This design was run with modified .lib files in place of the original ASAP7 PDK's. Gate delays, capacitances and power were changed (see the excerpt below), so these are not the results of the original ASAP7. The PDK's .lef, .gds and wire RC files are unchanged.

<file path="src/rtl/traffic_pkg.sv">
// Shared types and constants for the two-approach intersection controller.
// Phase encoding, 7-segment codes (active-low, dp off) and lamp patterns.
package traffic_pkg;

   typedef enum logic [2:0] {
      MAIN_GREEN  = 3'd0,
      MAIN_YELLOW = 3'd1,
      ALL_RED_1   = 3'd2,
      SIDE_GREEN  = 3'd3,
      SIDE_YELLOW = 3'd4,
      ALL_RED_2   = 3'd5,
      FLASH       = 3'd6
   } state_e;

   localparam logic [7:0] SEG_0     = 8'hC0;
   localparam logic [7:0] SEG_1     = 8'hF9;
   localparam logic [7:0] SEG_2     = 8'hA4;
   localparam logic [7:0] SEG_3     = 8'hB0;
   localparam logic [7:0] SEG_4     = 8'h99;
   localparam logic [7:0] SEG_5     = 8'h92;
   localparam logic [7:0] SEG_6     = 8'h82;
   localparam logic [7:0] SEG_7     = 8'hF8;
   localparam logic [7:0] SEG_8     = 8'h80;
   localparam logic [7:0] SEG_9     = 8'h90;
   localparam logic [7:0] SEG_BLANK = 8'hFF;

   localparam logic [2:0] LAMP_RED    = 3'b100;
   localparam logic [2:0] LAMP_YELLOW = 3'b010;
   localparam logic [2:0] LAMP_GREEN  = 3'b001;
   localparam logic [2:0] LAMP_OFF    = 3'b000;

endpackage

</file>
<file path="src/rtl/seg7_decoder.sv">
// Single decimal digit to active-low 7-segment pattern.
// Codes above 9 produce a blank digit.
module seg7_decoder
   import traffic_pkg::*;
(
   input  logic [3:0] digit_i,
   output logic [7:0] seg_o
);

   always_comb begin
      seg_o = SEG_BLANK;
      case (digit_i)
         4'd0:    seg_o = SEG_0;
         4'd1:    seg_o = SEG_1;
         4'd2:    seg_o = SEG_2;
         4'd3:    seg_o = SEG_3;
         4'd4:    seg_o = SEG_4;
         4'd5:    seg_o = SEG_5;
         4'd6:    seg_o = SEG_6;
         4'd7:    seg_o = SEG_7;
         4'd8:    seg_o = SEG_8;
         4'd9:    seg_o = SEG_9;
         default: seg_o = SEG_BLANK;
      endcase
   end

endmodule

</file>
<file path="src/rtl/traffic_intersection_ctrl.sv">
// Main/side intersection controller with night flash and 2-digit countdown.
// Define TRAFFIC_PED_REQ_EN to enable the pedestrian request latch.
module traffic_intersection_ctrl
   import traffic_pkg::*;
#(
   parameter int CLKS_PER_SEC  = 10_000_000,
   parameter int T_MAIN_GREEN  = 15,
   parameter int T_MAIN_YELLOW = 3,
   parameter int T_SIDE_GREEN  = 10,
   parameter int T_SIDE_YELLOW = 3,
   parameter int T_ALLRED      = 2,
   parameter int PED_SHORTEN   = 5
) (
   input  logic        clk,
   input  logic        rst,
   input  logic        night_mode,
   input  logic        ped_req,
   output logic [2:0]  main_rgy,
   output logic [2:0]  side_rgy,
   output logic        ped_walk,
   output logic [15:0] display_led,
   output logic        timer_load,
   output logic [6:0]  timer,
   output logic [2:0]  phase
);

   localparam int CW = (CLKS_PER_SEC > 2) ? $clog2(CLKS_PER_SEC) : 1;
   localparam logic [CW-1:0] CNT_MAX = CW'(CLKS_PER_SEC - 1);
   localparam logic [6:0] T_MG  = 7'(T_MAIN_GREEN);
   localparam logic [6:0] T_MY  = 7'(T_MAIN_YELLOW);
   localparam logic [6:0] T_SG  = 7'(T_SIDE_GREEN);
   localparam logic [6:0] T_SY  = 7'(T_SIDE_YELLOW);
   localparam logic [6:0] T_AR  = 7'(T_ALLRED);
   localparam logic [6:0] T_CAP = 7'(PED_SHORTEN);

   logic [CW-1:0] cnt_q, cnt_d;
   state_e        state_q, state_d;
   logic [6:0]    timer_q, timer_d;
   logic          tload_q, tload_d;
   logic          blink_q, blink_d;
   logic          ped_q, ped_d;
   logic          walk_q, walk_d;
   logic          tick;
   logic          ped_set;
   logic [3:0]    tens, units;
   logic [7:0]    seg_t, seg_u;

`ifdef TRAFFIC_PED_REQ_EN
   assign ped_set = ped_q | ped_req;
`else
   logic unused_ped;
   assign unused_ped = ped_req;
   assign ped_set    = ped_q;
`endif

   assign tick  = (cnt_q == CNT_MAX);
   assign cnt_d = tick ? '0 : cnt_q + 1'b1;

   always_ff @(posedge clk) begin
      if (rst) begin
         cnt_q   <= '0;
         state_q <= ALL_RED_2;
         timer_q <= T_AR;
         tload_q <= 1'b0;
         blink_q <= 1'b0;
         ped_q   <= 1'b0;
         walk_q  <= 1'b0;
      end else begin
         cnt_q   <= cnt_d;
         state_q <= state_d;
         timer_q <= timer_d;
         tload_q <= tload_d;
         blink_q <= blink_d;
         ped_q   <= ped_d;
         walk_q  <= walk_d;
      end
   end

   always_comb begin
      state_d = state_q;
      timer_d = timer_q;
      tload_d = 1'b0;
      blink_d = blink_q;
      ped_d   = ped_set;
      walk_d  = walk_q;
      if (tick) begin
         if (state_q == FLASH) begin
            blink_d = ~blink_q;
            if (!night_mode) begin
               state_d = ALL_RED_2;
               timer_d = T_AR;
               tload_d = 1'b1;
            end
         end else if (timer_q > 7'd1) begin
            timer_d = timer_q - 7'd1;
         end else begin
            tload_d = 1'b1;
            case (state_q)
               MAIN_GREEN:  begin state_d = MAIN_YELLOW; timer_d = T_MY; end
               MAIN_YELLOW: begin state_d = ALL_RED_1;   timer_d = T_AR; end
               ALL_RED_1:   begin state_d = SIDE_GREEN;  timer_d = T_SG; end
               SIDE_GREEN:  begin state_d = SIDE_YELLOW; timer_d = T_SY; end
               SIDE_YELLOW: begin state_d = ALL_RED_2;   timer_d = T_AR; end
               default:     begin state_d = MAIN_GREEN;  timer_d = T_MG; end
            endcase
            // Night request only takes effect at the end of a clearance phase
            if ((state_q == ALL_RED_1 || state_q == ALL_RED_2) && night_mode) begin
               state_d = FLASH;
               timer_d = 7'd0;
               blink_d = 1'b1;
            end
         end
      end
      if (state_q == MAIN_GREEN && state_d == MAIN_GREEN
          && ped_set && timer_q > T_CAP)
         timer_d = T_CAP;
      if (state_d == SIDE_GREEN && state_q != SIDE_GREEN) begin
         walk_d = ped_set;
         ped_d  = 1'b0;
      end else if (state_d != SIDE_GREEN) begin
         walk_d = 1'b0;
      end
   end

   always_comb begin
      main_rgy = LAMP_RED;
      side_rgy = LAMP_RED;
      case (state_q)
         MAIN_GREEN:  main_rgy = LAMP_GREEN;
         MAIN_YELLOW: main_rgy = LAMP_YELLOW;
         SIDE_GREEN:  side_rgy = LAMP_GREEN;
         SIDE_YELLOW: side_rgy = LAMP_YELLOW;
         FLASH: begin
            main_rgy = blink_q ? LAMP_YELLOW : LAMP_OFF;
            side_rgy = blink_q ? LAMP_RED : LAMP_OFF;
         end
         default: ;
      endcase
   end

   assign tens  = 4'(timer_q / 7'd10);
   assign units = 4'(timer_q % 7'd10);

   seg7_decoder u_seg_tens (.digit_i(tens),  .seg_o(seg_t));
   seg7_decoder u_seg_units(.digit_i(units), .seg_o(seg_u));

   assign display_led = (state_q == FLASH) ? {SEG_BLANK, SEG_BLANK}
                                           : {seg_t, seg_u};
   assign timer_load  = tload_q;
   assign timer       = timer_q;
   assign phase       = state_q;
   assign ped_walk    = walk_q;

endmodule

</file>
<file path="config.mk">
export PLATFORM = asap7
export DESIGN_NAME = traffic_intersection_ctrl
export DESIGN_NICKNAME = d
export VERILOG_FILES = /design/src/rtl/traffic_pkg.sv /design/src/rtl/seg7_decoder.sv /design/src/rtl/traffic_intersection_ctrl.sv
export SDC_FILE = /design/constraint.sdc
export NUM_CORES = 1
export LEC_CHECK = 0
export ABC_AREA = 1
export BC_NLDM_LIB_FILES = /design/modified/asap7sc7p5t_AO_RVT_FF_nldm_211120.lib /design/modified/asap7sc7p5t_INVBUF_RVT_FF_nldm_220122.lib /design/modified/asap7sc7p5t_OA_RVT_FF_nldm_211120.lib /design/modified/asap7sc7p5t_SIMPLE_RVT_FF_nldm_211120.lib /design/modified/asap7sc7p5t_SEQ_RVT_FF_nldm_220123.lib
export BUFFER_PORTS_ARGS = -buffer_cell BUFx2_ASAP7_75t_R
export CORE_MARGIN = 2.5
export CORE_UTILIZATION = 54
export CORNER = BC
export CTS_CLUSTER_DIAMETER = 50
export DETAILED_ROUTE_END_ITERATION = 10
export GPL_ROUTABILITY_DRIVEN = 0
export MAX_ROUTING_LAYER = M5
export PLACE_DENSITY = 0.79
export SLEW_MARGIN = 25
export SYNTH_ARGS = -nofsm -noshare
export SYNTH_HDL_FRONTEND = slang
export SYNTH_SLANG_ARGS = --single-unit
</file>
<file path="constraint.sdc">
# times in ps, capacitances in fF
create_clock -name clk -period 470 [get_ports clk]
set_input_delay 47 -clock clk [delete_from_list [all_inputs] [get_ports clk]]
set_output_delay 47 -clock clk [all_outputs]
set_load 10 [all_outputs]
</file>
<file path="asap7_excerpts/config.mk">
# Some lines of asap7/config.mk
# The design's config.mk overrides what is set with ?=.
export DONT_USE_CELLS          = *x1p*_ASAP7* *xp*_ASAP7*
export DONT_USE_CELLS          += SDF* ICG*
export IO_PLACER_H             ?= M4
export IO_PLACER_V             ?= M5
export PLACE_DENSITY ?= 0.60
export MIN_ROUTING_LAYER       ?= M2
export MIN_CLK_ROUTING_LAYER   ?= M4
export MAX_ROUTING_LAYER       ?= M7
</file>
<file path="asap7_excerpts/tech.lef">
# Some lines of asap7/lef/asap7_tech_1x_201209.lef
LAYER M2
  TYPE ROUTING ;
  DIRECTION HORIZONTAL ;
  WIDTH 0.018 ;
  PITCH 0.045 0.036 ;
END M2
LAYER M3
  TYPE ROUTING ;
  DIRECTION VERTICAL ;
  PITCH 0.036 ;
  WIDTH 0.018 ;
END M3
LAYER M4
  TYPE ROUTING ;
  DIRECTION HORIZONTAL ;
  PITCH 0.048 ;
  WIDTH 0.024 ;
END M4
LAYER M5
  TYPE ROUTING ;
  DIRECTION VERTICAL ;
  PITCH 0.048 ;
  WIDTH 0.024 ;
END M5
LAYER M6
  TYPE ROUTING ;
  DIRECTION HORIZONTAL ;
  PITCH 0.064 ;
  WIDTH 0.032 ;
END M6
LAYER M7
  TYPE ROUTING ;
  DIRECTION VERTICAL ;
  PITCH 0.064 ;
  WIDTH 0.032 ;
  TYPE ROUTING ;
  DIRECTION VERTICAL ;
END M7
# Some lines of asap7/lef/asap7sc7p5t_28_R_1x_220121a.lef
SITE asap7sc7p5t
  CLASS CORE ;
  SIZE 0.054 BY 0.270 ;
END asap7sc7p5t
</file>
<file path="asap7_excerpts/setRC.tcl">
# Some lines of asap7/setRC.tcl
# Resistance in kohm and capacitance in fF, per um of wire. Final timing uses extracted values instead.
set_layer_rc -layer M2 -resistance 4.62311E-02 -capacitance 1.84542E-01
set_layer_rc -layer M3 -resistance 3.63251E-02 -capacitance 1.53955E-01
set_layer_rc -layer M4 -resistance 2.03083E-02 -capacitance 1.89434E-01
set_layer_rc -layer M5 -resistance 1.93005E-02 -capacitance 1.71593E-01
set_layer_rc -layer M6 -resistance 1.18619E-02 -capacitance 1.76146E-01
set_layer_rc -layer M7 -resistance 1.25311E-02 -capacitance 1.47030E-01
set_wire_rc -signal -resistance 3.23151E-02 -capacitance 1.73323E-01
set_wire_rc -clock -resistance 5.13971E-02 -capacitance 1.44549E-01
</file>
<file path="asap7_excerpts/modified/cells.lib">
/* modified .lib (not the original values) */
/* Excerpt of the modified library that the flow read. It holds, for a selection of cell families,
   the type with the most instances after synthesis of run 1. It also covers part of the worst setup
   path after layout of run 1. Delay tables are given for some arcs of that path, cut to the rows
   and columns near its slews and loads. Further tables are examples, with their first few index
   points only. Units and nominal conditions, the same in each file, are given once. Everything else
   is left out. */
/* /design/modified/asap7sc7p5t_AO_RVT_FF_nldm_211120.lib (modified) */
library (asap7sc7p5t_AO_RVT_FF_nldm_211120) {
  delay_model : table_lookup;
  capacitive_load_unit (1,ff);
  leakage_power_unit : "1pW";
  time_unit : "1ps";
  voltage_unit : "1V";
  nom_voltage : 0.77;
  lu_table_template (delay_template_7x7_x1) {
    variable_1 : input_net_transition;
    variable_2 : total_output_net_capacitance;
  }
  cell (AO21x1_ASAP7_75t_R) {
    area : 0.08748;
    leakage_power () {
      value : 113.181;
    }
    pin (Y) {
      direction : output;
      function : "(A1 * A2) + (B)";
      max_capacitance : 46.08;
      timing () {
        related_pin : "A1";
        timing_sense : positive_unate;
        timing_type : combinational;
        cell_rise (delay_template_7x7_x1) {
          index_1 ("5, 10, 20");
          index_2 ("0.72, 1.44, 2.88");
          values ( \
            "20.5502, 24.3413, 31.1316", \
            "22.0134, 25.8107, 32.5921", \
            "24.4361, 28.3028, 35.1563" \
          );
        }
      }
    }
    pin (A1) {
      direction : input;
      capacitance : 0.917612;
    }
    pin (A2) {
      direction : input;
      capacitance : 0.938576;
    }
    pin (B) {
      direction : input;
      capacitance : 0.939005;
    }
  }
}
/* /design/modified/asap7sc7p5t_INVBUF_RVT_FF_nldm_220122.lib (modified) */
library (asap7sc7p5t_INVBUF_RVT_FF_nldm_211120) {
  lu_table_template (delay_template_7x7_x1) {
    variable_1 : input_net_transition;
    variable_2 : total_output_net_capacitance;
  }
  cell (BUFx2_ASAP7_75t_R) {
    area : 0.0729;
    leakage_power () {
      value : 129.598;
    }
    pin (Y) {
      direction : output;
      function : "A";
      max_capacitance : 92.16;
    }
    pin (A) {
      direction : input;
      capacitance : 0.842481;
    }
  }
  cell (BUFx3_ASAP7_75t_R) {
    area : 0.08748;
    pin (Y) {
      direction : output;
      function : "A";
      max_capacitance : 92.16;
      timing () {
        related_pin : "A";
        timing_sense : positive_unate;
        timing_type : combinational;
        cell_rise (delay_template_7x7_x1) {
          index_1 ("10, 20");
          index_2 ("5.76, 11.52");
          values ( \
            "22.4338, 29.1738", \
            "25.9009, 32.5863" \
          );
        }
      }
    }
    pin (A) {
      direction : input;
      capacitance : 1.01253;
    }
  }
  cell (INVx1_ASAP7_75t_R) {
    area : 0.04374;
    leakage_power () {
      value : 46.315;
    }
    pin (Y) {
      direction : output;
      function : "!A";
      max_capacitance : 46.08;
    }
    pin (A) {
      direction : input;
      capacitance : 0.69739;
    }
  }
  cell (INVx3_ASAP7_75t_R) {
    area : 0.0729;
    pin (Y) {
      direction : output;
      function : "!A";
      max_capacitance : 92.16;
      timing () {
        related_pin : "A";
        timing_sense : negative_unate;
        timing_type : combinational;
        cell_fall (delay_template_7x7_x1) {
          index_1 ("10, 20, 40");
          index_2 ("2.88, 5.76, 11.52");
          values ( \
            "10.6166, 14.7583, 22.0334", \
            "13.5087, 18.9738, 27.408", \
            "17.0176, 24.375, 35.6141" \
          );
        }
      }
    }
    pin (A) {
      direction : input;
      capacitance : 1.99864;
    }
  }
}
/* /design/modified/asap7sc7p5t_OA_RVT_FF_nldm_211120.lib (modified) */
library (asap7sc7p5t_OA_RVT_FF_nldm_211120) {
  lu_table_template (delay_template_7x7_x1) {
    variable_1 : input_net_transition;
    variable_2 : total_output_net_capacitance;
  }
  cell (OAI21x1_ASAP7_75t_R) {
    area : 0.11664;
    leakage_power () {
      value : 67.7652;
    }
    pin (Y) {
      direction : output;
      function : "(!A1 * !A2) + (!B)";
      max_capacitance : 46.08;
      timing () {
        related_pin : "A1";
        timing_sense : negative_unate;
        timing_type : combinational;
        cell_rise (delay_template_7x7_x1) {
          index_1 ("5, 10, 20, 40");
          index_2 ("0.72, 1.44, 2.88");
          values ( \
            "9.22516, 11.5434, 16.0289", \
            "11.0467, 13.3286, 17.8278", \
            "14.0867, 16.9091, 21.7286", \
            "18.2204, 21.8917, 28.0773" \
          );
        }
      }
    }
    pin (A1) {
      direction : input;
      capacitance : 1.53662;
    }
    pin (A2) {
      direction : input;
      capacitance : 1.33786;
    }
    pin (B) {
      direction : input;
      capacitance : 1.70982;
    }
  }
}
/* /design/modified/asap7sc7p5t_SIMPLE_RVT_FF_nldm_211120.lib (modified) */
library (asap7sc7p5t_SIMPLE_RVT_FF_nldm_250407) {
  lu_table_template (delay_template_7x7) {
    variable_1 : input_net_transition;
    variable_2 : total_output_net_capacitance;
  }
  power_lut_template (power_template_7x7) {
    variable_1 : input_transition_time;
    variable_2 : total_output_net_capacitance;
  }
  cell (AND3x1_ASAP7_75t_R) {
    area : 0.08748;
    cell_leakage_power : 85.7615;
    leakage_power () {
      value : 85.7615;
    }
    pin (Y) {
      direction : output;
      function : "(A * B * C)";
      max_capacitance : 46.08;
      timing () {
        related_pin : "A";
        timing_sense : positive_unate;
        timing_type : combinational;
        cell_rise (delay_template_7x7) {
          index_1 ("5, 10, 20");
          index_2 ("0.72, 1.44, 2.88");
          values ( \
            "30.4654, 35.4168, 43.8716", \
            "32.8941, 37.818, 46.2597", \
            "37.7085, 42.6582, 51.1265" \
          );
        }
      }
    }
    pin (A) {
      direction : input;
      capacitance : 0.829719;
    }
    pin (B) {
      direction : input;
      capacitance : 0.777808;
    }
    pin (C) {
      direction : input;
      capacitance : 0.81968;
    }
  }
  cell (NAND2x1_ASAP7_75t_R) {
    area : 0.08748;
    cell_leakage_power : 51.8462;
    leakage_power () {
      value : 51.8462;
    }
    pin (Y) {
      direction : output;
      function : "(!A) + (!B)";
      max_capacitance : 46.08;
      internal_power () {
        related_pin : "B";
        rise_power (power_template_7x7) {
          index_1 ("5, 10, 20");
          index_2 ("0.72, 1.44");
          values ( \
            "0.178704, 0.195382", \
            "0.162989, 0.177458", \
            "0.157433, 0.166089" \
          );
        }
      }
    }
    pin (A) {
      direction : input;
      capacitance : 1.45662;
    }
    pin (B) {
      direction : input;
      capacitance : 1.45874;
    }
  }
  cell (NAND3x1_ASAP7_75t_R) {
    area : 0.16038;
    pin (Y) {
      direction : output;
      function : "(!A) + (!B) + (!C)";
      max_capacitance : 46.08;
      timing () {
        related_pin : "A";
        timing_sense : negative_unate;
        timing_type : combinational;
        cell_rise (delay_template_7x7) {
          index_1 ("10, 20, 40");
          index_2 ("1.44, 2.88, 5.76");
          values ( \
            "12.1344, 16.7073, 25.5211", \
            "15.5309, 20.3944, 29.2311", \
            "20.4315, 26.7455, 36.857" \
          );
        }
      }
    }
    pin (A) {
      direction : input;
      capacitance : 1.91792;
    }
    pin (B) {
      direction : input;
      capacitance : 1.86565;
    }
    pin (C) {
      direction : input;
      capacitance : 1.8001;
    }
  }
  cell (NOR2x1_ASAP7_75t_R) {
    area : 0.08748;
    cell_leakage_power : 35.7809;
    leakage_power () {
      value : 35.7809;
    }
    pin (Y) {
      direction : output;
      function : "(!A * !B)";
      max_capacitance : 46.08;
      internal_power () {
        related_pin : "B";
        rise_power (power_template_7x7) {
          index_1 ("5, 10");
          index_2 ("0.72, 1.44, 2.88");
          values ( \
            "0.338011, 0.345822, 0.352105", \
            "0.329326, 0.335804, 0.344341" \
          );
        }
      }
    }
    pin (A) {
      direction : input;
      capacitance : 1.15481;
    }
    pin (B) {
      direction : input;
      capacitance : 1.17044;
    }
  }
  cell (NOR2x2_ASAP7_75t_R) {
    area : 0.1458;
    pin (Y) {
      direction : output;
      function : "(!A * !B)";
      max_capacitance : 92.16;
      timing () {
        related_pin : "B";
        timing_sense : negative_unate;
        timing_type : combinational;
        cell_fall (delay_template_7x7) {
          index_1 ("20, 40");
          index_2 ("2.88, 5.76");
          values ( \
            "13.517, 18.4238", \
            "17.1406, 23.5555" \
          );
        }
      }
    }
    pin (A) {
      direction : input;
      capacitance : 2.23481;
    }
    pin (B) {
      direction : input;
      capacitance : 2.36017;
    }
  }
  cell (OR4x1_ASAP7_75t_R) {
    area : 0.10206;
    cell_leakage_power : 73.0704;
    leakage_power () {
      value : 73.0704;
    }
    pin (Y) {
      direction : output;
      function : "(A) + (B) + (C) + (D)";
      max_capacitance : 46.08;
      timing () {
        related_pin : "A";
        timing_sense : positive_unate;
        timing_type : combinational;
        cell_rise (delay_template_7x7) {
          index_1 ("5, 10, 20");
          index_2 ("0.72, 1.44, 2.88");
          values ( \
            "17.5202, 21.1377, 27.922", \
            "20.0236, 23.6454, 30.4495", \
            "23.4743, 27.1684, 34.0304" \
          );
        }
      }
    }
    pin (A) {
      direction : input;
      capacitance : 0.959118;
    }
    pin (B) {
      direction : input;
      capacitance : 0.895922;
    }
    pin (C) {
      direction : input;
      capacitance : 0.894008;
    }
    pin (D) {
      direction : input;
      capacitance : 0.920447;
    }
  }
  cell (TIEHIx1_ASAP7_75t_R) {
    area : 0.04374;
    cell_leakage_power : 0.959979;
    leakage_power () {
      value : 0.959979;
    }
    pin (H) {
      direction : output;
      function : "1";
    }
  }
  cell (XOR2x2_ASAP7_75t_R) {
    area : 0.16038;
    cell_leakage_power : 220.808;
    leakage_power () {
      value : 220.808;
    }
    pin (Y) {
      direction : output;
      function : "(A * !B) + (!A * B)";
      max_capacitance : 92.16;
      timing () {
        related_pin : "A";
        timing_sense : non_unate;
        timing_type : combinational;
        cell_rise (delay_template_7x7) {
          index_1 ("5, 10");
          index_2 ("1.44, 2.88, 5.76");
          values ( \
            "30.5122, 33.927, 39.7401", \
            "32.4503, 35.8706, 41.6825" \
          );
        }
      }
    }
    pin (A) {
      direction : input;
      capacitance : 1.15516;
    }
    pin (B) {
      direction : input;
      capacitance : 1.25482;
    }
  }
}
/* /design/modified/asap7sc7p5t_SEQ_RVT_FF_nldm_220123.lib (modified) */
library (asap7sc7p5t_SEQ_RVT_FF_nldm_220123) {
  lu_table_template (delay_template_7x7) {
    variable_1 : input_net_transition;
    variable_2 : total_output_net_capacitance;
  }
  power_lut_template (passive_power_template_7x1) {
    variable_1 : input_transition_time;
  }
  cell (DFFHQNx1_ASAP7_75t_R) {
    area : 0.2916;
    leakage_power () {
      value : 171.796;
    }
    pin (QN) {
      direction : output;
      function : "IQN";
      max_capacitance : 46.08;
    }
    pin (CLK) {
      direction : input;
      capacitance : 0.574211;
      internal_power () {
        when : "(!D * !QN)";
        fall_power (passive_power_template_7x1) {
          index_1 ("5, 10, 20");
          values ( \
            "0.605849, 0.600958, 0.596606" \
          );
        }
      }
    }
    pin (D) {
      direction : input;
      capacitance : 0.683485;
    }
    ff (IQN,IQNN) {
      clocked_on : "CLK";
      next_state : "!D";
    }
  }
  cell (DFFHQNx2_ASAP7_75t_R) {
    area : 0.30618;
    pin (QN) {
      direction : output;
      function : "IQN";
      max_capacitance : 92.16;
      timing () {
        related_pin : "CLK";
        timing_sense : non_unate;
        timing_type : rising_edge;
        cell_fall (delay_template_7x7) {
          index_1 ("20, 40, 80");
          index_2 ("5.76, 11.52");
          values ( \
            "104.657, 123.358", \
            "112.197, 130.895", \
            "122.1, 140.775" \
          );
        }
      }
    }
    pin (CLK) {
      direction : input;
      capacitance : 0.574155;
    }
    pin (D) {
      direction : input;
      capacitance : 0.683708;
    }
    ff (IQN,IQNN) {
      clocked_on : "CLK";
      next_state : "!D";
    }
  }
}
</file>
Results with the modified .lib:
The excerpt's cells in the synthesized netlist of run 1
Instances and area
  NOR2x1: count 57, area of all instances 4.986 um^2
  INVx1: count 44, area of all instances 1.925 um^2
  NAND2x1: count 38, area of all instances 3.324 um^2
  DFFHQNx1: count 36, area of all instances 10.498 um^2
  AND3x1: count 24, area of all instances 2.100 um^2
  AO21x1: count 22, area of all instances 1.925 um^2
  OAI21x1: count 21, area of all instances 2.449 um^2
  NOR2x2: count 20, area of all instances 2.916 um^2
  XOR2x2: count 8, area of all instances 1.283 um^2
  BUFx2: count 8, area of all instances 0.583 um^2
  OR4x1: count 7, area of all instances 0.714 um^2
  NAND3x1: count 5, area of all instances 0.802 um^2
  INVx3: count 5, area of all instances 0.364 um^2
  BUFx3: count 3, area of all instances 0.262 um^2
  TIEHIx1: count 1, area of all instances 0.044 um^2
  other types (22): count 70, area of all instances 7.946 um^2
  total: count 369, area of all instances 42.122 um^2

Slew, load and delay along the final worst setup path of run 1
Loads are pin plus wire capacitance. Wire resistance can move a delay away from a plain table lookup.
Launch
  kind: reg2out
  clock arrival at the launching flip-flop: 54.1 ps
Arcs
  DFFHQNx2: pins CLK->QN, edges rise->fall, wire delay to the input 0.0 ps, slew at the input 34.9 ps, fanout 4, load capacitance 7.43 fF, cell delay 115.5 ps, output arrival 169.6 ps
  INVx6: pins A->Y, edges fall->rise, wire delay to the input 0.5 ps, slew at the input 64.3 ps, fanout 4, load capacitance 5.87 fF, cell delay 25.2 ps, output arrival 195.3 ps
  OA21x2: pins A2->Y, edges rise->rise, wire delay to the input 0.3 ps, slew at the input 31.1 ps, fanout 2, load capacitance 4.10 fF, cell delay 31.0 ps, output arrival 226.6 ps
  INVx3: pins A->Y, edges rise->fall, wire delay to the input 0.5 ps, slew at the input 20.9 ps, fanout 2, load capacitance 3.30 fF, cell delay 14.4 ps, output arrival 241.5 ps
  NOR2x2: pins A->Y, edges fall->rise, wire delay to the input 0.1 ps, slew at the input 17.5 ps, fanout 3, load capacitance 3.82 fF, cell delay 14.9 ps, output arrival 256.5 ps
  NOR2x1: pins B->Y, edges rise->fall, wire delay to the input 0.2 ps, slew at the input 23.0 ps, fanout 2, load capacitance 2.32 fF, cell delay 17.0 ps, output arrival 273.7 ps
  NOR2x1: pins B->Y, edges fall->rise, wire delay to the input 0.1 ps, slew at the input 21.0 ps, fanout 1, load capacitance 2.41 fF, cell delay 17.6 ps, output arrival 291.4 ps
  NOR2x2: pins B->Y, edges rise->fall, wire delay to the input 0.2 ps, slew at the input 23.8 ps, fanout 4, load capacitance 5.23 fF, cell delay 18.2 ps, output arrival 309.8 ps
  BUFx3: pins A->Y, edges fall->fall, wire delay to the input 0.3 ps, slew at the input 22.7 ps, fanout 2, load capacitance 3.58 fF, cell delay 25.0 ps, output arrival 335.1 ps
  NAND3x1: pins A->Y, edges fall->rise, wire delay to the input 0.2 ps, slew at the input 12.6 ps, fanout 1, load capacitance 3.14 fF, cell delay 18.3 ps, output arrival 353.6 ps
  NAND2x2: pins A->Y, edges rise->fall, wire delay to the input 0.4 ps, slew at the input 32.6 ps, fanout 2, load capacitance 3.45 fF, cell delay 12.7 ps, output arrival 366.7 ps
  BUFx3: pins A->Y, edges fall->fall, wire delay to the input 0.2 ps, slew at the input 18.4 ps, fanout 4, load capacitance 5.25 fF, cell delay 25.4 ps, output arrival 392.2 ps
  OA211x2: pins C->Y, edges fall->fall, wire delay to the input 0.4 ps, slew at the input 16.2 ps, fanout 1, load capacitance 0.85 fF, cell delay 35.7 ps, output arrival 428.3 ps
  INVx1: pins A->Y, edges fall->rise, wire delay to the input 0.1 ps, slew at the input 11.6 ps, fanout 1, load capacitance 3.12 fF, cell delay 22.5 ps, output arrival 450.9 ps
  NAND2x2: pins B->Y, edges rise->fall, wire delay to the input 0.2 ps, slew at the input 35.3 ps, fanout 4, load capacitance 6.34 fF, cell delay 19.2 ps, output arrival 470.3 ps
  NOR2x1: pins B->Y, edges fall->rise, wire delay to the input 0.7 ps, slew at the input 27.0 ps, fanout 1, load capacitance 1.38 fF, cell delay 14.9 ps, output arrival 485.8 ps
  NOR2x1: pins B->Y, edges rise->fall, wire delay to the input 0.2 ps, slew at the input 19.0 ps, fanout 1, load capacitance 1.59 fF, cell delay 13.5 ps, output arrival 499.5 ps
  OAI21x1: pins A1->Y, edges fall->rise, wire delay to the input 0.1 ps, slew at the input 17.5 ps, fanout 1, load capacitance 1.08 fF, cell delay 14.6 ps, output arrival 514.3 ps
  BUFx3: pins A->Y, edges rise->rise, wire delay to the input 0.1 ps, slew at the input 19.6 ps, fanout 1, load capacitance 10.33 fF, cell delay 30.1 ps, output arrival 544.5 ps
End of the path
  arrival: 546.3 ps
  required time: 423.0 ps
  path slack: -123.3 ps

Results with the modified .lib:
==> results of run 1 <==
[power by group through the flow]
| stage | Combinational [W] | Sequential, W | Clock, W |
|---|---|---|---|
| after detailed placement | 0.00000951 | 0.000100 | 0 |
| after floorplan | 0.00000763 | 0.000101 | 0 |
| after global placement | 0.00000946 | 0.000100 | 0 |
| final | 0.00000958 | 0.0000968 | 0.0000608 |
| after CTS | 0.00000953 | 0.0000968 | 0.0000614 |
| after global routing | 0.0000100 | 0.0000969 | 0.0000646 |
[cell type report]
type / count / area [um^2]
fillers: 395 / 19.4
clock buffers: 6 / 0.481
clock inverters: 2 / 0.160
flip-flops and latches: 36 / 10.5
multi-input cells: 254 / 27.9
well taps: 62 / 1.81
inverters: 64 / 3.70
tie cells: 3 / 0.131
repair buffers: 102 / 9.11
[per-stage QoR]
stage                     cell area, um^2  hold slack (ps)
after global placement               50.4             65.1
after CTS                            53.5            0.796
after detailed placement             50.4             65.4
after global routing                 53.8             1.90
final                                53.8             1.88
after floorplan                      42.7             36.7
[worst max-delay path: stages, from the launching register on]
cell,delay (ps)
DFFHQNx2,115
INVx6,25
OA21x2,31
INVx3,14
NOR2x2,15
NOR2x1,17
NOR2x1,18
NOR2x2,18
BUFx3,25
NAND3x1,18
NAND2x2,13
BUFx3,25
OA211x2,36
INVx1,23
NAND2x2,19
NOR2x1,15
NOR2x1,14
OAI21x1,15
BUFx3,30
[timing repair]
item	in CTS	in global routing
setup buffers	14	3
pin swaps	18	16
gates resized for setup	41	5
endpoints found under the setup margin	24	26
hold buffers	0	0
[registers in the layout, indices dropped and copies added (netlist names)]
signal,count
phase,3
cnt_q,24
timer_load,1
timer,7
blink_q,1
[layer usage]
layer	GRT usage	routed length (um)	up-vias
M1	-	-	1362
M2	0.115	334	1691
M3	0.110	409	122
M4	0.0210	69	14
M5	0.00624	5	0
M6	-	0	0
M7	-	0	-
[cell families (layout without fill, tap and decap cells)]
group           after synthesis  after routing  share of synthesized area
compound gates               70             70                      0.180
xor+xnor                     10             10                     0.0384
buf+inv                      77            174                      0.108
flops                        36             36                      0.249
other cells                   2              3                    0.00208
simple gates                174            174                      0.422
[layout by cell type, fill, tap and decap left out, types with 2 or more instances in the layout]
cell type,synthesis,routed
BUFx3,3,75
NOR2x1,57,48
INVx1,44,38
NAND2x1,38,35
DFFHQNx1,36,34
NOR2x2,20,29
AND3x1,24,24
BUFx2,8,24
OAI21x1,21,21
AO21x1,22,18
NAND2x2,9,12
OA21x2,11,11
INVx4,5,10
INVx3,5,9
XOR2x2,8,8
BUFx6f,2,8
INVx2,8,6
OA211x2,6,6
OR4x1,7,6
AO21x2,1,5
NAND3x1,5,5
OA22x2,4,4
NOR3x1,3,3
AOI21x1,3,3
OR5x1,3,3
AND2x2,3,3
INVx5,1,2
AND3x2,3,2
TIEHIx1,1,2
DFFHQNx2,0,2
[how the worst min path moves through the flow]
stage               start  slack, ps       end
finish                rst          2  timer[0]
global route          rst          2  timer[0]
CTS                   rst        0.8  timer[0]
detailed placement    rst         65  timer[0]
global placement      rst         65  timer[0]
floorplan             rst         37  timer[0]
==> impl_metrics.csv, run 1 <==
group,metric,value,unit
drt,drt_iter0_markers,67,
logic_synthesis,syn_inst,369,
logic_synthesis,synth_ff_type,"DFFHQNx1",
power_and_ir_drop,p_sw_frac,0.326,
sta,layout_setup_ws,-123,ps
sta,hold_viol,0,
critical_path,r2r_start,"cnt_q[1]",
drt,drt_pass1_iterations,6,
cells_and_area,drive_gt1_frac,0.475,
global_routing,grt_overflow,0,
drt,vias_per_cell,6.03,
flow_run,cap_violations,0,
critical_path,critPathLaunch,"timer[4]",
cells_and_area,instances_no_fill,529,
logic_synthesis,synth_top_area_cell,"DFFHQNx1",
critical_path,endpoint_kind,"output port",
logic_synthesis,ys_types,37,
sta,fin_crit,593,ps
critical_path,cp.required,423,ps
global_routing,grt_pass1_wl,1400,um
global_routing,grt_pass1_vias,3144,
logic_synthesis,synth_area_leaders,"DFFHQNx1 (25%), NOR2x1 (12%), NAND2x1 (7.9%)",
die,initial_core_util,0.575,
logic_synthesis,avgSynthCellArea,0.114,um^2
drt,drc,0,
sta,finalSetupViolations,20,
logic_synthesis,synth.cell_area,42.1,um^2
power_and_ir_drop,p_total,0.000167,W
sta,fmax,1.69,GHz
die,dieWidth,13.8,um
logic_synthesis,yosys_warnings,1,
cells_and_area,area.growth.synth_to_final,27.7,%
drt,ant_nets,0,
global_routing,grt_max_degree,19,
critical_path,startpoint_type,"register",
die,row_count,31,
status,violations,"setup timing",
critical_path,reg2reg_to,"cnt_q[20]",
die,coreArea,73.2,um^2
logic_synthesis,ys_seq_area_frac,0.249,
clocking,cts_tree,"built",
sta,maxSlewHeadroom,0.587,
critical_path,critPathCapture,"display_led[6]",
sta,slew_violations,0,
cells_and_area,nNetsFinal,470,
worst_hold_path,hold_class,"primary input to register",
status,status,"complete, but fails checks",
power_and_ir_drop,p_seq_frac,0.579,
clocking,clock-root-buffer,"BUFx2",
logic_synthesis,yosysMostFrequentCell,"NOR2x1",
clocking,path_clk_slew,35,ps
power_and_ir_drop,p_sw,0.0000544,W
placed_design,dp_hpwl,666,um
power_and_ir_drop,intPower,0.000113,W
power_and_ir_drop,power.density,3110,mW/mm^2
logic_synthesis,synthArstFlopShare,0,
drt,vias,3189,
placed_design,place_ws,-60.6,ps
die,dieArea,191,um^2
clocking,clk_latency,56,ps
critical_path,path_max_fanout,4,
cells_and_area,antennaDiodeCount,0,
power_and_ir_drop,clockPowerShare,0.364,
global_routing,gr-usage-all-layers,0.0683,
clocking,clock-sinks,36,
placed_design,dp.cells,505,
logic_synthesis,netlist.area_leader.share,0.249,
clocking,cts_made_buffers,5,
critical_path,arrival,546,ps
drt,wirelength,818,um
placed_design,numPortBuffers,33,
drt,wire_per_inst,1.55,um
sta,skew,6.49,ps
critical_path,criticalPathCategory,"register to output port",
die,die_y,13.8,um
power_and_ir_drop,combPwrFrac,0.057,
worst_hold_path,hold_path_depth,2,
sta,worst_pin_slew,132,ps
power_and_ir_drop,ir_drop,1.19,mV
die,ios,38,
logic_synthesis,yosys_register_bits,36,
clocking,cts.path.max_buffers,2,
critical_path,reg2reg_slack,-19,ps
clocking,htreeDepth,2,
critical_path,reg2reg_depth,18,
sta,rsz0062_at_grt,"yes",
sta,setup_tns,-1573,ps
cells_and_area,final_util,0.735,
sta,period_share,1.26,
power_and_ir_drop,leakagePower,52.4,nW
logic_synthesis,synthTopCellsByCount,"NOR2x1 (57), INVx1 (44), NAND2x1 (38), DFFHQNx1 (36), AND3x1 (24)",
Note: power is estimated with default switching activity, not from simulation.
==> run 2, diff against run 1 <==
--- a/config.mk
+++ b/config.mk
@@ -11,6 +11,7 @@
 export CORE_MARGIN = 2.5
 export CORE_UTILIZATION = 54
 export CORNER = BC
+export CTS_BUF_LIST = BUFx4_ASAP7_75t_R BUFx8_ASAP7_75t_R BUFx16f_ASAP7_75t_R
 export CTS_CLUSTER_DIAMETER = 50
 export DETAILED_ROUTE_END_ITERATION = 10
 export GPL_ROUTABILITY_DRIVEN = 0
Results with the modified .lib:
==> impl_metrics.csv, run 2 (synthesis gave the netlist of run 1 again) <==
group,metric,value,unit
cells_and_area,mostFrequentLayoutCell,"BUFx3",
status,status,"complete, but fails checks",
power_and_ir_drop,power.density,3160,mW/mm^2
drt,m4_length,73,um
global_routing,grt_overflow,0,
power_and_ir_drop,ir_drop,1.41,mV
cells_and_area,fillers,386,
cells_and_area,final_cell_mix,"BUFx3 (76), NOR2x1 (45), INVx1 (38)",
clocking,cts_made_buffers,5,
sta,worst_pin_slew,131,ps
drt,m3_wirelength,429,um
clocking,path_clk_slew,23,ps
die,row_count,31,
cells_and_area,area.growth.synth_to_final,29.6,%
drt,wirelength,850,um
die,coreArea,73.2,um^2
drt,ant_nets,0,
sta,layout_setup_ws,-118,ps
flow_run,cap_violations,0,
die,initial_core_util,0.575,
global_routing,gr-usage-all-layers,0.0696,
drt,wire_per_inst,1.60,um
clocking,cts.path.max_buffers,2,
sta,hold_viol,0,
drt,vias,3252,
clocking,cts_tree,"built",
sta,maxSlewHeadroom,0.590,
critical_path,r2r_start,"cnt_q[1]",
drt,drt_iter0_markers,47,
sta,fmax,1.70,GHz
sta,finalSetupViolations,20,
die,ios,38,
placed_design,numPortBuffers,33,
sta,slew_violations,0,
critical_path,cp.required,423,ps
drt,drc,0,
cells_and_area,drive_gt1_frac,0.487,
critical_path,criticalPathCategory,"register to output port",
critical_path,path_max_fanout,4,
clocking,clk_latency,57,ps
drt,vias_per_cell,6.11,
clocking,clock-root-buffer,"BUFx4",
sta,skew,4.29,ps
placed_design,dp_hpwl,666,um
status,violations,"setup timing",
drt,drt_pass1_iterations,4,
worst_hold_path,hold_class,"primary input to register",
global_routing,grt_max_degree,19,
sta,fin_crit,588,ps
cells_and_area,top_register,"cnt_q",
cells_and_area,nNetsFinal,473,
die,dieArea,191,um^2
global_routing,grt_pass1_wl,1420,um
cells_and_area,largest_reg_flops,24,
critical_path,arrival,541,ps
critical_path,startpoint_type,"register",
clocking,htreeDepth,2,
critical_path,critPathLaunch,"timer[4]",
critical_path,endpoint_kind,"output port",
die,die_y,13.8,um
clocking,clock-sinks,36,
drt,drt-m2-wl,339,um
clocking,hold_buffers,0,
power_and_ir_drop,p_total,0.000172,W
sta,rsz0062_at_grt,"yes",
sta,period_share,1.25,
power_and_ir_drop,leakagePower,53.9,nW
die,dieWidth,13.8,um
worst_hold_path,hold_start,"rst",
sta,holdWs,0.606,ps
global_routing,grt_pass1_vias,3137,
cells_and_area,antennaDiodeCount,0,
==> run 2: path summary, 6_finish.rpt <==
kind / end / slack [ps] / cells past startpoint
max: display_led[1] / -118 / 18
max reg2reg: cnt_q[23] / -19 / 19
min: timer[0] / 0.6 / 2
min reg2reg: cnt_q[4] / 91 / 2
==> run 2: timing repair <==
item                                   4_1_cts  5_1_grt
setup endpoints to repair                   23       27
setup buffers                               14        6
pin swaps                                   22       30
endpoints found under the hold margin        0        0
gates resized for setup                     41       11
==> run 2: stage by stage <==
| stage | area, um^2 | std cells | TNS (ps) | utilization | setup WS [ps] |
|---|---|---|---|---|---|
| final | 54.6 | 532 | -1567 | 0.746 | -118 |
| after detailed placement | 50.4 | 505 | -692 | 0.689 | -60.6 |
| after CTS | 53.6 | 527 | -1535 | 0.732 | -118 |
| after global routing | 54.6 | 532 | -1948 | 0.746 | -137 |
| after global placement | 50.4 | 505 | -575 | 0.689 | -52.6 |
| after floorplan | 42.7 | 370 | -1031 | - | -74.8 |
==> run 2: final cells by class <==
cell class / instances / area [um^2] / share of cell area
tie cells: 3 / 0.131 / 0.00240
multi-input cells: 254 / 28.2 / 0.516
well taps: 62 / 1.81 / 0.0331
inverters: 64 / 3.72 / 0.0681
clock inverters: 3 / 0.233 / 0.00427
repair buffers: 105 / 9.49 / 0.174
clock buffers: 5 / 0.510 / 0.00935
flip-flops and latches: 36 / 10.5 / 0.193
==> run 2: power breakdown <==
group | total, W | internal [W] | switching, W
Clock | 0.0000663 | 0.0000190 | 0.0000473
Combinational | 0.00000959 | 0.00000222 | 0.00000732
Sequential | 0.0000965 | 0.0000957 | 0.000000812
Total | 0.000172 | 0.000117 | 0.0000555
==> run 2: metal layers <==
metal / track usage / part of all wire / vias up
M7: - / 0 / -
M1: - / - / 1367
M3: 0.110 / 0.50 / 125
M6: - / 0 / 0
M2: 0.118 / 0.40 / 1744
M4: 0.0223 / 0.086 / 16
M5: 0.00749 / 0.0082 / 0
==> run 2: worst max-delay path, stage by stage, from the launching register on <==
cell	delay, ps
DFFHQNx2	111
INVx6	25
OA21x2	31
INVx3	14
NOR2x2	17
OAI21x1	13
NAND2x1	19
NOR2x1	18
NOR2x2	17
NOR2x2	18
OA21x2	35
INVx4	16
OAI21x1	19
XOR2x1	35
NOR2x2	19
NOR2x2	18
INVx2	14
OAI21x1	11
BUFx3	30
